$ cat src/rtl/dice_race_pkg.sv
// Shared types for the dice race game: colour codes, qualifier FSM states
// and the colour-to-steps mapping.
package dice_race_pkg;

    localparam int CNT_W = 4;

    typedef enum logic [1:0] {
        RED   = 2'd0,
        GREEN = 2'd1,
        BLUE  = 2'd2,
        NONE  = 2'd3
    } color_e;

    typedef enum logic [2:0] {
        IDLE       = 3'd0,
        WAIT_WHITE = 3'd1,
        ARMED      = 3'd2,
        CONFIRM    = 3'd3,
        REPORT     = 3'd4
    } state_e;

    function automatic logic [2:0] color_steps(color_e c);
        case (c)
            RED:     return 3'd1;
            GREEN:   return 3'd2;
            BLUE:    return 3'd3;
            default: return 3'd0;
        endcase
    endfunction

endpackage

$ cat src/rtl/frame_streak_counter.sv
// Saturating consecutive-match counter: clear wins over load (restart at 1),
// load wins over increment; increments stop at STABLE_FRAMES.
module frame_streak_counter
    import dice_race_pkg::*;
#(
    parameter int STABLE_FRAMES = 4
) (
    input  logic             clk,
    input  logic             reset,
    input  logic             clear,
    input  logic             load,
    input  logic             inc,
    output logic [CNT_W-1:0] count
);

    localparam logic [CNT_W-1:0] SAT = CNT_W'(STABLE_FRAMES);

    always_ff @(posedge clk or negedge reset) begin
        if (!reset) begin
            count <= '0;
        end else if (clear) begin
            count <= '0;
        end else if (load) begin
            count <= CNT_W'(1);
        end else if (inc && count != SAT) begin
            count <= count + 1'b1;
        end
    end

endmodule

$ cat src/rtl/dice_roll_qualifier.sv
// Qualifies a dice roll from colour-detector frames: wait for an empty tray,
// then require STABLE_FRAMES agreeing colour frames before reporting.
module dice_roll_qualifier
    import dice_race_pkg::*;
#(
    parameter int          STABLE_FRAMES  = 4,
    parameter logic [15:0] CONF_MIN       = 16'd2000,
    parameter int          TIMEOUT_CYCLES = 25_000_000
) (
    input  logic        clk,
    input  logic        reset,
    input  logic        enable,
    input  logic        result_ready,
    input  logic [1:0]  stable_color,
    input  logic        white_stable,
    input  logic [15:0] stable_confidence,
    input  logic        dice_ack,
    output logic        dice_valid,
    output logic [1:0]  dice_value,
    output logic [2:0]  dice_steps,
    output logic        timeout_pulse,
    output logic [2:0]  fsm_state
);

    localparam int               CYC_W       = (TIMEOUT_CYCLES > 1) ? $clog2(TIMEOUT_CYCLES) : 1;
    localparam logic [CYC_W-1:0] CYC_LAST    = CYC_W'(TIMEOUT_CYCLES - 1);
    localparam logic [CNT_W-1:0] STREAK_LAST = CNT_W'(STABLE_FRAMES - 1);
    localparam bit               ONE_FRAME   = (STABLE_FRAMES == 1);

    state_e             state;
    color_e             latched;
    logic [CYC_W-1:0]   cyc_cnt;
    logic [CNT_W-1:0]   white_cnt;
    logic [CNT_W-1:0]   colour_cnt;
    color_e             frame_color;
    logic               white_frame;
    logic               colour_frame;
    logic               same_colour;
    logic               timeout_hit;
    logic               w_clear;
    logic               w_inc;
    logic               c_clear;
    logic               c_load;
    logic               c_inc;

    assign frame_color  = color_e'(stable_color);
    assign white_frame  = result_ready && white_stable;
    assign colour_frame = result_ready && !white_stable && (frame_color != NONE)
                          && (stable_confidence >= CONF_MIN);
    assign same_colour  = colour_frame && (frame_color == latched);
    // A frame arriving on the last cycle beats the timeout.
    assign timeout_hit  = (state == CONFIRM) && !result_ready && (cyc_cnt == CYC_LAST);

    assign w_clear = !enable || (state != WAIT_WHITE) || (result_ready && !white_stable);
    assign w_inc   = (state == WAIT_WHITE) && white_frame;

    assign c_clear = !enable || !((state == ARMED) || (state == CONFIRM))
                     || ((state == CONFIRM) && (white_frame || timeout_hit));
    assign c_load  = colour_frame && ((state == ARMED) || ((state == CONFIRM) && !same_colour));
    assign c_inc   = (state == CONFIRM) && same_colour;

    frame_streak_counter #(.STABLE_FRAMES(STABLE_FRAMES)) u_white_streak (
        .clk   (clk),
        .reset (reset),
        .clear (w_clear),
        .load  (1'b0),
        .inc   (w_inc),
        .count (white_cnt)
    );

    frame_streak_counter #(.STABLE_FRAMES(STABLE_FRAMES)) u_colour_streak (
        .clk   (clk),
        .reset (reset),
        .clear (c_clear),
        .load  (c_load),
        .inc   (c_inc),
        .count (colour_cnt)
    );

    assign fsm_state = state;

    always_ff @(posedge clk or negedge reset) begin
        if (!reset) begin
            state         <= IDLE;
            latched       <= RED;
            cyc_cnt       <= '0;
            dice_valid    <= 1'b0;
            dice_value    <= '0;
            dice_steps    <= '0;
            timeout_pulse <= 1'b0;
        end else begin
            timeout_pulse <= 1'b0;
            cyc_cnt       <= '0;
            if (!enable) begin
                state      <= IDLE;
                dice_valid <= 1'b0;
                dice_value <= '0;
                dice_steps <= '0;
            end else begin
                case (state)
                    IDLE: state <= WAIT_WHITE;
                    WAIT_WHITE: begin
                        if (white_frame && white_cnt == STREAK_LAST) state <= ARMED;
                    end
                    ARMED: begin
                        if (colour_frame) begin
                            latched <= frame_color;
                            if (ONE_FRAME) begin
                                state      <= REPORT;
                                dice_valid <= 1'b1;
                                dice_value <= frame_color;
                                dice_steps <= color_steps(frame_color);
                            end else begin
                                state <= CONFIRM;
                            end
                        end
                    end
                    CONFIRM: begin
                        if (white_frame) begin
                            state <= ARMED;
                        end else if (colour_frame) begin
                            latched <= frame_color;
                            if ((same_colour && colour_cnt == STREAK_LAST) || (!same_colour && ONE_FRAME)) begin
                                state      <= REPORT;
                                dice_valid <= 1'b1;
                                dice_value <= frame_color;
                                dice_steps <= color_steps(frame_color);
                            end
                        end else if (timeout_hit) begin
                            timeout_pulse <= 1'b1;
                            state         <= ARMED;
                        end else if (!result_ready) begin
                            cyc_cnt <= cyc_cnt + 1'b1;
                        end
                    end
                    REPORT: begin
                        // Frames arriving here are dropped; only the ack matters.
                        if (dice_ack) begin
                            state      <= WAIT_WHITE;
                            dice_valid <= 1'b0;
                            dice_value <= '0;
                            dice_steps <= '0;
                        end
                    end
                    default: state <= IDLE;
                endcase
            end
        end
    end

endmodule

$ cat config.mk
export PLATFORM = asap7
export DESIGN_NAME = dice_roll_qualifier
export DESIGN_NICKNAME = d
export VERILOG_FILES = /design/src/rtl/dice_race_pkg.sv /design/src/rtl/frame_streak_counter.sv /design/src/rtl/dice_roll_qualifier.sv
export SDC_FILE = /design/constraint.sdc
export NUM_CORES = 1
export LEC_CHECK = 0
export BUFFER_PORTS_ARGS = -buffer_cell BUFx2_ASAP7_75t_R
export CAP_MARGIN = 20
export CORE_AREA = 1.5 1.5 10.6 10.8
export CORNER = BC
export DETAILED_ROUTE_END_ITERATION = 12
export DIE_AREA = 0 0 12.1 12.3
export PLACE_DENSITY_LB_ADDON = 0.08
export SLEW_MARGIN = 20
export SYNTH_ARGS = -nofsm -noshare
export SYNTH_HDL_FRONTEND = slang
export SYNTH_SLANG_ARGS = --single-unit
$ cat constraint.sdc
# times in ps, capacitances in fF
create_clock -name clk -period 255 [get_ports clk]
set_input_delay 51 -clock clk [delete_from_list [all_inputs] [get_ports clk]]
set_output_delay 51 -clock clk [all_outputs]
set_load 5 [all_outputs]
==> impl_results.md, run 1 <==
* Synth-to-layout area growth at 18.6%
* M2 WL at 259 um
* Fin. max-slew vios at 0
* Final WL at 658 um
* Cell area after layout at about 43 sq um
* Sequential area share after synthesis at 45.9%
* Core area at 83.3 sq um
* Clock sinks at 44
* CTS tree: done
* Nets at between 300 and 400
* Clock latency on the worst-skew pair at 41 ps
* CTS Hold Bufs at 0
* WP data required at 282 ps
* # H-tree levels at 2
* Worst VDD drop at 3.18 mV
* Crit path launch type: flip-flop
* Post-route minimum period at 245 ps
* Final RePlAce weighted congestion at 0.523
* RSZ-0062 raised after global routing: no
* Largest net degree at the start of global routing at 45
* Antenna cells at 0
* Final WS setup at 9.67 ps
* Post-Synthesis Cells at around 250
* Iteration-0 DRC Markers at 75
* Final ANT Viol Nets at 0
* Worst-margin pin slew at 147 ps
* Synth Cell Area at 36.4 sq um
* Top layer in use: M5
* Num CTS Buffers at 5
* Detail Placement HPWL at roughly 500 um
* Overflow after GRT at 0
* GR Util All Layers at 5.49%
* Routed wire per std cell at 1.66 um
* Netlist cell types at 34
* CTS Root Cell: BUFx2
* Placed Area at 42.3 sq um
* Fmax at 4080 MHz
* Critical Path AT at ~270 ps
* PwrDens at 13,500 nW/um^2
* Fin. Hold Viols at 0
* Vias in the first global route at around 2,400
* First-pass DRT Iterations at 2
* Postcts setup bufs at 0
* Clk pin slew, worst setup/hold paths at 28 ps
* M3 WL at 322 um
* Worst hold path type: input pin to flip-flop
* Worst Skew at ~4.8 ps
* Max FO, Critical Path at 7
* IO Pins at 34
* First-pass GRT wire length at 1090 um
* Num rows at 34
* Syn_area_per_cell at between 0.1 and 0.15 sq um
* Setup Viol. Count Final at 0
* Setup TNS at 0 ps
* Yosys reg bits at 44
* R2R cell count at 7
* PostCTS Resize Cnt at 0
* Setup CP Type: flip-flop to flip-flop
* Worst Setup End Kind: flip-flop
* Status: completed
* Vias per cell at 6.33
* DRC errors left at 0
* Max-capacitance violation count at 0
* Vias at 2,514
* Share of cells above drive strength 1 at 28.3%
* Synth warn at 1
* Die W at 12.1 um
* Final worst-path cycle share at 96.2%
* Port Buffers at 28
* DIE AREA at 149 sq um
* Die Y at 12.3 um
* Worst Hold Depth at 2
* Total power after layout at around 0.58 mW
* Slew headroom at between 50% and 60%
* Initial core utilization at 43.7%
* M4 Wirelength at 59 um
* Setup WS pre-CTS at 9.83 ps
* CTS Buffer Depth at 2
* Leak pwr at 20.2 nW
worst paths after layout:
path | end | startpoint | slack [ps]
min in group asynchronous | cyc_cnt[3] | reset | 35
hold reg to reg | dice_steps[1] | dice_steps[1] | 48
hold / removal | latched[1] | stable_color[1] | 29
setup / recovery | cyc_cnt[16] | cyc_cnt[1] | 10
max in group asynchronous | cyc_cnt[17] | reset | 189
setup reg to reg | cyc_cnt[16] | cyc_cnt[1] | 10
routing by layer:
layer	up-vias	track usage [%]
M1	988	-
M4	17	2.57
M7	-	0
M5	0	1.27
M3	86	11.2
M2	1423	11.7
M6	0	0
sequential cells by signal, summed over array words and instances (netlist names):
signal                 cells
latched                    2
dice_steps                 2
dice_value                 2
dice_valid                 1
cyc_cnt                   25
u_white_streak.count       4
u_colour_streak.count      4
fsm_state                  3
timeout_pulse              1
layout make-up:
| cell class | instances | area [sq um] |
|---|---|---|
| Inverter | 21 | 0.919 |
| Fill cell | 458 | 40.1 |
| Tie cell | 45 | 1.97 |
| Multi-Input combinational cell | 174 | 18.0 |
| Timing Repair Buffer | 37 | 2.83 |
| Sequential cell | 44 | 16.7 |
| Clock buffer | 7 | 0.671 |
| Clock inverter | 1 | 0.0729 |
| Tap cell | 68 | 1.98 |
metrics by stage:
step	cells	hold WS, ps	utilization, %
2_1_floorplan	292	34.1	-
6_report	397	28.7	51.8
3_5_place_dp	388	47.6	50.8
5_1_grt	397	26.0	51.8
3_3_place_gp	388	47.7	50.8
4_1_cts	396	27.3	51.7
placed cells by master (no fill, tap or decap), types with 2 or more instances in the layout:
master and n:
DFFASRHQNx1 44, TIEHIx1 44, BUFx2 34, AND3x1 31, OR3x1 22, NAND2x1 22, INVx1 21, AND2x2 11
AND4x1 10, OR2x2 9, OAI21x1 9, AO21x1 9, BUFx3 9, XOR2x2 8, OR5x1 7, OA21x2 6
OA211x2 4, XNOR2x2 4, AO221x1 4, NOR2x1 2, OR4x1 2, AND2x4 2, AOI21x1 2
cells in the mapped netlist:
cell type / number / area [sq um]
NAND3x1: 1 / 0.160
BUFx6f: 1 / 0.146
OA22x2: 1 / 0.146
AOI221x1: 1 / 0.204
INVx1: 21 / 0.919
OR2x2: 9 / 0.787
TIELOx1: 1 / 0.0437
OA211x2: 4 / 0.467
OR5x1: 7 / 0.816
BUFx2: 7 / 0.510
XOR2x2: 8 / 1.28
AND2x2: 11 / 0.962
AOI21x1: 2 / 0.233
AO211x2: 1 / 0.233
DFFASRHQNx1: 44 / 16.7
XNOR2x1: 1 / 0.175
NOR3x1: 1 / 0.160
OAI21x1: 9 / 1.05
AND5x1: 1 / 0.117
AND3x2: 1 / 0.102
TIEHIx1: 1 / 0.0437
AND4x1: 10 / 1.02
AOI22x1: 1 / 0.146
AND3x1: 31 / 2.71
OR3x1: 22 / 1.92
AO21x1: 9 / 0.787
NAND2x1: 22 / 1.92
NOR2x1: 2 / 0.175
AO221x1: 4 / 0.583
OR4x1: 2 / 0.204
AND2x4: 2 / 0.292
OA21x2: 6 / 0.612
OR3x2: 1 / 0.102
XNOR2x2: 4 / 0.642
worst max-delay path, cell delays in order (launching register included):
cell	delay, ps
DFFASRHQNx1	46
OR5x1	45
OR5x1	41
BUFx3	18
OR2x2	24
OR3x1	26
NAND2x1	9
AND3x2	21
where the power goes:
group | leakage, nW | total [mW] | internal (mW) | switching, mW
clock | 0.538 | 0.144 | 0.0604 | 0.0834
combinational | 15.2 | 0.235 | 0.103 | 0.133
sequential | 4.49 | 0.205 | 0.189 | 0.0164
total | 20.2 | 0.584 | 0.352 | 0.232
cells by family (layout without fill, tap and decap cells):
logic type / after synthesis / count (layout) / synth area share [%]
compound gates: 38 / 38 / 12.3
xor+xnor: 13 / 13 / 5.77
buf+inv: 29 / 66 / 4.33
flops: 44 / 44 / 45.9
other cells: 2 / 45 / 0.241
simple gates: 123 / 123 / 31.5
Power figures use the tool's default switching activity.
==> inputs of run 2 (changes only) <==
--- a/config.mk
+++ b/config.mk
@@ -5,7 +5,7 @@
 export SDC_FILE = /design/constraint.sdc
 export NUM_CORES = 1
 export LEC_CHECK = 0
-export BUFFER_PORTS_ARGS = -buffer_cell BUFx2_ASAP7_75t_R
+export BUFFER_PORTS_ARGS = -buffer_cell BUFx4_ASAP7_75t_R
 export CAP_MARGIN = 20
 export CORE_AREA = 1.5 1.5 10.6 10.8
 export CORNER = BC
==> run 2 against run 1 <==
Effect of this change: count of clock-buffer cells in the layout unchanged; global-route usage grew 0.18 points; clock power hardly changed; highest routed layer unchanged; final area grew 2.7%; fmax down 0.65%; first-iteration DRC count up 36%; non-clock buffer count grew 4.
==> impl_results.md, run 2 (synthesized netlist as in run 1, its figures left out) <==
* Final worst-path cycle share at 96.8% (was 96.2%)
* Overflow after GRT at 0 (unchanged)
* Vias in the first global route at 2,450 (was 2,372)
* CP endpoint: cyc_cnt[22] (was cyc_cnt[16])
* Die W at 12.1 um (unchanged)
* Critical R2R Capture: cyc_cnt[22] (was cyc_cnt[16])
* First-pass DRT Iterations at 4 (was 2)
* Top reg by flops: cyc_cnt (unchanged)
* Share of cells above drive strength 1 at 29.1% (was 28.3%)
* Leak pwr at 21.5 nW (was 20.2 nW)
* Status: completed (unchanged)
* Worst-margin pin slew at 83.9 ps (was 147 ps)
* PwrDens at 13,700 nW/um^2 (was 13,500 nW/um^2)
* Total power after layout at 0.606 mW (was 0.584 mW)
* RSZ-0062 raised after global routing: no (unchanged)
* Worst Setup End Kind: flip-flop (unchanged)
* GR Util All Layers at 5.67% (was 5.49%)
* First-pass GRT wire length at 1130 um (was 1090 um)
* Placed Area at 43.4 sq um (was 42.3 sq um)
* IO Pins at 34 (unchanged)
* Core area at 83.3 sq um (unchanged)
* Placed Cells at 391 (was 388)
* Clock sinks at 44 (unchanged)
* Final WL at 669 um (was 658 um)
* Fin. max-slew vios at 0 (unchanged)
* Max FFs per register at 25 (unchanged)
* Fmax at 4050 MHz (was 4080 MHz)
* Largest registers: cyc_cnt x25, u_colour_streak.count x4, u_white_streak.count x4 (unchanged)
* Largest net degree at the start of global routing at 45 (unchanged)
* M3 WL at 321 um (was 322 um)
* CTS Buffer Depth at 2 (unchanged)
* Worst hold path type: input pin to async pin (was input pin to flip-flop)
* Reg2Reg Launch Point: cyc_cnt[3] (was cyc_cnt[1])
* R2R cell count at 6 (was 7)
* # H-tree levels at 2 (unchanged)
* Fillers at 457 (was 458)
* Num rows at 34 (unchanged)
* Antenna cells at 0 (unchanged)
* Max FO, Critical Path at 5 (was 7)
* CTS tree: done (unchanged)
* Vias per cell at 6.39 (was 6.33)
* Top layer in use: M5 (unchanged)
* Synth-to-layout area growth at 21.9% (was 18.6%)
* Clk pin slew, worst setup/hold paths at 29 ps (was 28 ps)
* Final ANT Viol Nets at 0 (unchanged)
* Reg-to-reg slack, setup at 8 ps (was 10 ps)
* Crit. Startpoint: cyc_cnt[3] (was cyc_cnt[1])
* Nets at 356 (was 352)
* Detail Placement HPWL at 511 um (was 496 um)
* Critical Path AT at 276 ps (was 272 ps)
* Max-capacitance violation count at 0 (unchanged)
* DRC errors left at 0 (unchanged)
* Post-route minimum period at 247 ps (was 245 ps)
* Commonest cells after routing, fill and taps aside: DFFASRHQNx1 (44), TIEHIx1 (44), AND3x1 (31), BUFx4 (28) (was DFFASRHQNx1 (44), TIEHIx1 (44), BUFx2 (34), AND3x1 (31))
* Clock latency on the worst-skew pair at 41 ps (about the same)
* CTS Root Cell: BUFx2 (unchanged)
* Routed wire per std cell at 1.67 um (was 1.66 um)
* Port Buffers at 28 (unchanged)
* CTS Hold Bufs at 0 (unchanged)
* Cell area after layout at 44.3 sq um (was 43.1 sq um)
* Worst Skew at 4.37 ps (was 4.78 ps)
* M2 WL at 274 um (was 259 um)
* Fin. Hold Viols at 0 (unchanged)
* DIE AREA at 149 sq um (unchanged)
* Final RePlAce weighted congestion at 0.526 (was 0.523)
* Setup Viol. Count Final at 0 (unchanged)
* Vias at 2,562 (was 2,514)
* Finished Layout Cells at 401 (was 397)
* Iteration-0 DRC Markers at 102 (was 75)
* WP data required at 285 ps (was 282 ps)
* Initial core utilization at 43.7% (unchanged)
* Worst VDD drop at 3.01 mV (was 3.18 mV)
* Crit path launch type: flip-flop (unchanged)
* Setup TNS at 0 ps (unchanged)
* Setup CP Type: flip-flop to flip-flop (unchanged)
* Num CTS Buffers at 5 (unchanged)
* Final Core Density at 53.2% (was 51.8%)
* M4 Wirelength at 55 um (was 59 um)
* Slew headroom at 73.8% (was 54.1%)
* Die Y at 12.3 um (unchanged)
-- run 2: power by group --
part	internal, mW	switching [mW]
combinational	0.121	0.138
sequential	0.189	0.0130
clock	0.0605	0.0852
-- run 2: area by class of cell --
cell class | count | area [sq um] | area share (%)
Tie cell | 45 | 1.97 | 4.44
Tap cell | 68 | 1.98 | 4.48
Timing Repair Buffer | 41 | 3.99 | 9.02
Sequential cell | 44 | 16.7 | 37.6
Multi-Input combinational cell | 174 | 18.0 | 40.7
Clock buffer | 7 | 0.671 | 1.51
Clock inverter | 1 | 0.0729 | 0.165
Inverter | 21 | 0.919 | 2.07
-- run 2: timing repair --
action,4_1_cts,5_1_grt
setup buffers,0,2
hold endpoints to repair,0,0
gates resized for setup,0,0
setup endpoints to repair,0,2
-- run 2: worst min path at each step --
stage / end
after floorplan: cyc_cnt[0]
after global placement: dice_value[1]
after detailed placement: dice_value[0]
after CTS: dice_value[0]
after global routing: dice_steps[1]
final: cyc_cnt[3]
-- run 2: per-layer routing --
metal / vias to the layer above / global-route usage [%]
M5: 0 / 1.44
M4: 20 / 2.49
M7: - / 0
M6: 0 / 0
M3: 104 / 11.2
M2: 1443 / 12.5
M1: 995 / -
-- run 2: worst max-delay path, stage by stage, from the launching register on --
cell         delay, ps
DFFASRHQNx1         50
OR5x1               41
OR5x1               46
OR3x2               32
OR3x1               25
XOR2x2              26
AND2x4              13
-- run 2: stage by stage --
stage	hold WS [ps]	setup slack [ps]
finish	20.7	8.06
CTS	21.7	3.08
floorplan	34.1	6.98
global route	20.2	2.51
global placement	47.6	7.09
detailed placement	48.2	6.46
==> inputs of run 3 (changes only) <==
--- a/config.mk
+++ b/config.mk
@@ -7,10 +7,12 @@
 export LEC_CHECK = 0
 export BUFFER_PORTS_ARGS = -buffer_cell BUFx4_ASAP7_75t_R
 export CAP_MARGIN = 20
-export CORE_AREA = 1.5 1.5 10.6 10.8
+export CELL_PAD_IN_SITES_DETAIL_PLACEMENT = 0
+export CELL_PAD_IN_SITES_GLOBAL_PLACEMENT = 1
+export CORE_AREA = 1.5 1.5 11.4 11.6
 export CORNER = BC
 export DETAILED_ROUTE_END_ITERATION = 12
-export DIE_AREA = 0 0 12.1 12.3
+export DIE_AREA = 0 0 12.9 13.1
 export PLACE_DENSITY_LB_ADDON = 0.08
 export SLEW_MARGIN = 20
 export SYNTH_ARGS = -nofsm -noshare
==> run 3 against run 2 <==
Effect of this change: hold slack worse by 0.56 ps; total power is 1.1% lower; die area rose by 14%; combinational power about the same; worst setup slack gained 1.1 ps; clock skew is 0.076 ps lower; non-clock buffer count fell by 1; cell count increased by 0.50%; wire length grew 3.4%; via count grew 1.3%; count of clock-buffer cells in the layout unchanged; utilization shrank 7.1 points.
==> impl_results.md, run 3 (synthesized netlist as in run 1, its figures left out) <==
* Num rows at 36 (was 34)
* First-pass DRT Iterations at 3 (was 4)
* Largest net degree at the start of global routing at 45 (unchanged)
* Worst-margin pin slew at 85.6 ps (was 83.9 ps)
* Worst hold path type: input pin to async pin (unchanged)
* Leak pwr at 21.5 nW (about the same)
* Cell area after layout at 44.3 sq um (about the same)
* CP Buf/Inv Count at 1 (was 0)
* Clk pin slew, worst setup/hold paths at 29 ps (about the same)
* Reg-to-reg slack, setup at 9 ps (was 8 ps)
* Status: completed (unchanged)
* Critical R2R Capture: cyc_cnt[16] (was cyc_cnt[22])
* Crit path launch type: flip-flop (unchanged)
* Max FO, Critical Path at 7 (was 5)
* Routed wire per std cell at 1.72 um (was 1.67 um)
* Commonest cells after routing, fill and taps aside: DFFASRHQNx1 (44), TIEHIx1 (44), AND3x1 (31), BUFx4 (28) (unchanged)
* Critical Path AT at 273 ps (was 276 ps)
* RSZ-0062 raised after global routing: no (unchanged)
* Finished Layout Cells at 403 (was 401)
* Placed Area at 43.6 sq um (was 43.4 sq um)
* Nets at 355 (was 356)
* CTS tree: done (unchanged)
* CTS Root Cell: BUFx2 (unchanged)
* Fin. max-slew vios at 0 (unchanged)
* Most frequent cell on the critical path: OR5x1 (unchanged)
* Initial core utilization at 37.9% (was 43.7%)
* Fmax at 4070 MHz (was 4050 MHz)
* Core area at 96.1 sq um (was 83.3 sq um)
* Overflow after GRT at 0 (unchanged)
* Die Y at 13.1 um (was 12.3 um)
* # H-tree levels at 2 (unchanged)
* Iteration-0 DRC Markers at 62 (was 102)
* Fin Hold WS at 20.1 ps (was 20.7 ps)
* R2R cell count at 7 (was 6)
* Synth-to-layout area growth at 21.9% (about the same)
* Placed Cells at 395 (was 391)
* Detail Placement HPWL at 525 um (was 511 um)
* Final ANT Viol Nets at 0 (unchanged)
* Max stage delay on crit path at 49 ps (was 50 ps)
* Worst Setup End Kind: flip-flop (unchanged)
* Vias in the first global route at 2,382 (was 2,450)
* WP data required at 282 ps (was 285 ps)
* Vias per cell at 6.44 (was 6.39)
* DRC errors left at 0 (unchanged)
* Final WL at 692 um (was 669 um)
* Num CTS Buffers at 5 (unchanged)
* Post-route minimum period at 246 ps (was 247 ps)
* Top reg by flops: cyc_cnt (unchanged)
* Largest registers: cyc_cnt x25, u_colour_streak.count x4, u_white_streak.count x4 (unchanged)
* Setup Viol. Count Final at 0 (unchanged)
* Max-capacitance violation count at 0 (unchanged)
* CTS Buffer Depth at 2 (unchanged)
* Fin. Hold Viols at 0 (unchanged)
* Worst VDD drop at 3.53 mV (was 3.01 mV)
* PostCTS Resize Cnt at 0 (unchanged)
* Setup CP Type: flip-flop to flip-flop (unchanged)
* Setup TNS at 0 ps (unchanged)
* Max FFs per register at 25 (unchanged)
* Worst Skew at 4.30 ps (was 4.37 ps)
* Slew headroom at 73.3% (was 73.8%)
* Antenna cells at 0 (unchanged)
* Clock latency on the worst-skew pair at 40 ps (was 41 ps)
* Reg2Reg Launch Point: cyc_cnt[4] (was cyc_cnt[3])
* Vias at 2,595 (was 2,562)
* Final RePlAce weighted congestion at 0.519 (was 0.526)
* Clock sinks at 44 (unchanged)
* GR Util All Layers at 5.20% (was 5.67%)
* Final worst-path cycle share at 96.4% (was 96.8%)
* Crit-path leading delay family: simple AND/OR/NAND/NOR gates (unchanged)
* IO Pins at 34 (unchanged)
* Die W at 12.9 um (was 12.1 um)
* DIE AREA at 169 sq um (was 149 sq um)
* PwrDens at 13,500 nW/um^2 (was 13,700 nW/um^2)
* First-pass GRT wire length at 1140 um (was 1130 um)
* Share of cells above drive strength 1 at 28.7% (was 29.1%)
* Worst-path cell chain: OR5x1 -> OR5x1 -> BUFx3 -> OR2x2 -> OR3x1 -> NAND2x1 -> AND3x2 (was OR5x1 -> OR5x1 -> OR3x2 -> OR3x1 -> XOR2x2 -> AND2x4)
* CP max stage cell: DFFASRHQNx1 (unchanged)
* Port Buffers at 28 (unchanged)
==> run 3: changes by cell type in the layout (fill, tap and decap cells not counted) <==
cell	before	now
BUFx3	13	11
INVx3	1	0
BUFx6f	0	1
==> run 3: routing by layer <==
metal  vias to the layer above  track usage, %  wire length, um
M6                           0               0                0
M2                        1480            11.7              284
M5                           0            1.30               18
M7                           -               0                0
M1                         993               -                -
M4                          25            2.31               55
M3                          97            10.1              333
==> run 3: area by class of cell <==
type,count,area [sq um]
clock buffers,7,0.671
flip-flops and latches,44,16.7
tie cells,45,1.97
inverters,21,0.919
repair buffers,40,3.97
fillers,545,51.7
well taps,72,2.10
multi-input cells,174,18.0
==> run 3: power breakdown <==
part           leakage, nW  total [mW]  internal (mW)  switching, mW
clock                0.489       0.140         0.0582         0.0815
combinational         16.5       0.258          0.121          0.137
sequential            4.49       0.202          0.189         0.0132
total                 21.5       0.599          0.368          0.232
==> run 3: timing repair <==
action | CTS | global route
endpoints found under the setup margin | 0 | 3
hold buffers | 0 | 0
setup buffers | 0 | 1
hold endpoints to repair | 0 | 0
==> run 3: how the worst max path moves through the flow <==
stage	from	to	slack, ps	depth (start not counted)
6_report	cyc_cnt[4]	cyc_cnt[16]	9	7
5_1_grt	cyc_cnt[4]	cyc_cnt[16]	3	7
4_1_cts	cyc_cnt[3]	cyc_cnt[16]	4	7
3_5_place_dp	cyc_cnt[3]	cyc_cnt[16]	8	7
3_3_place_gp	cyc_cnt[3]	cyc_cnt[16]	9	7
2_1_floorplan	cyc_cnt[1]	cyc_cnt[22]	7	6
==> run 3: through the flow <==
stage | power, mW | util (%) | setup WS [ps]
floorplan | 0.400 | - | 6.98
CTS | 0.605 | 46.1 | 4.49
global route | 0.623 | 46.1 | 2.76
global placement | 0.466 | 45.4 | 9.11
detailed placement | 0.466 | 45.4 | 8.05
finish | 0.599 | 46.1 | 9.19
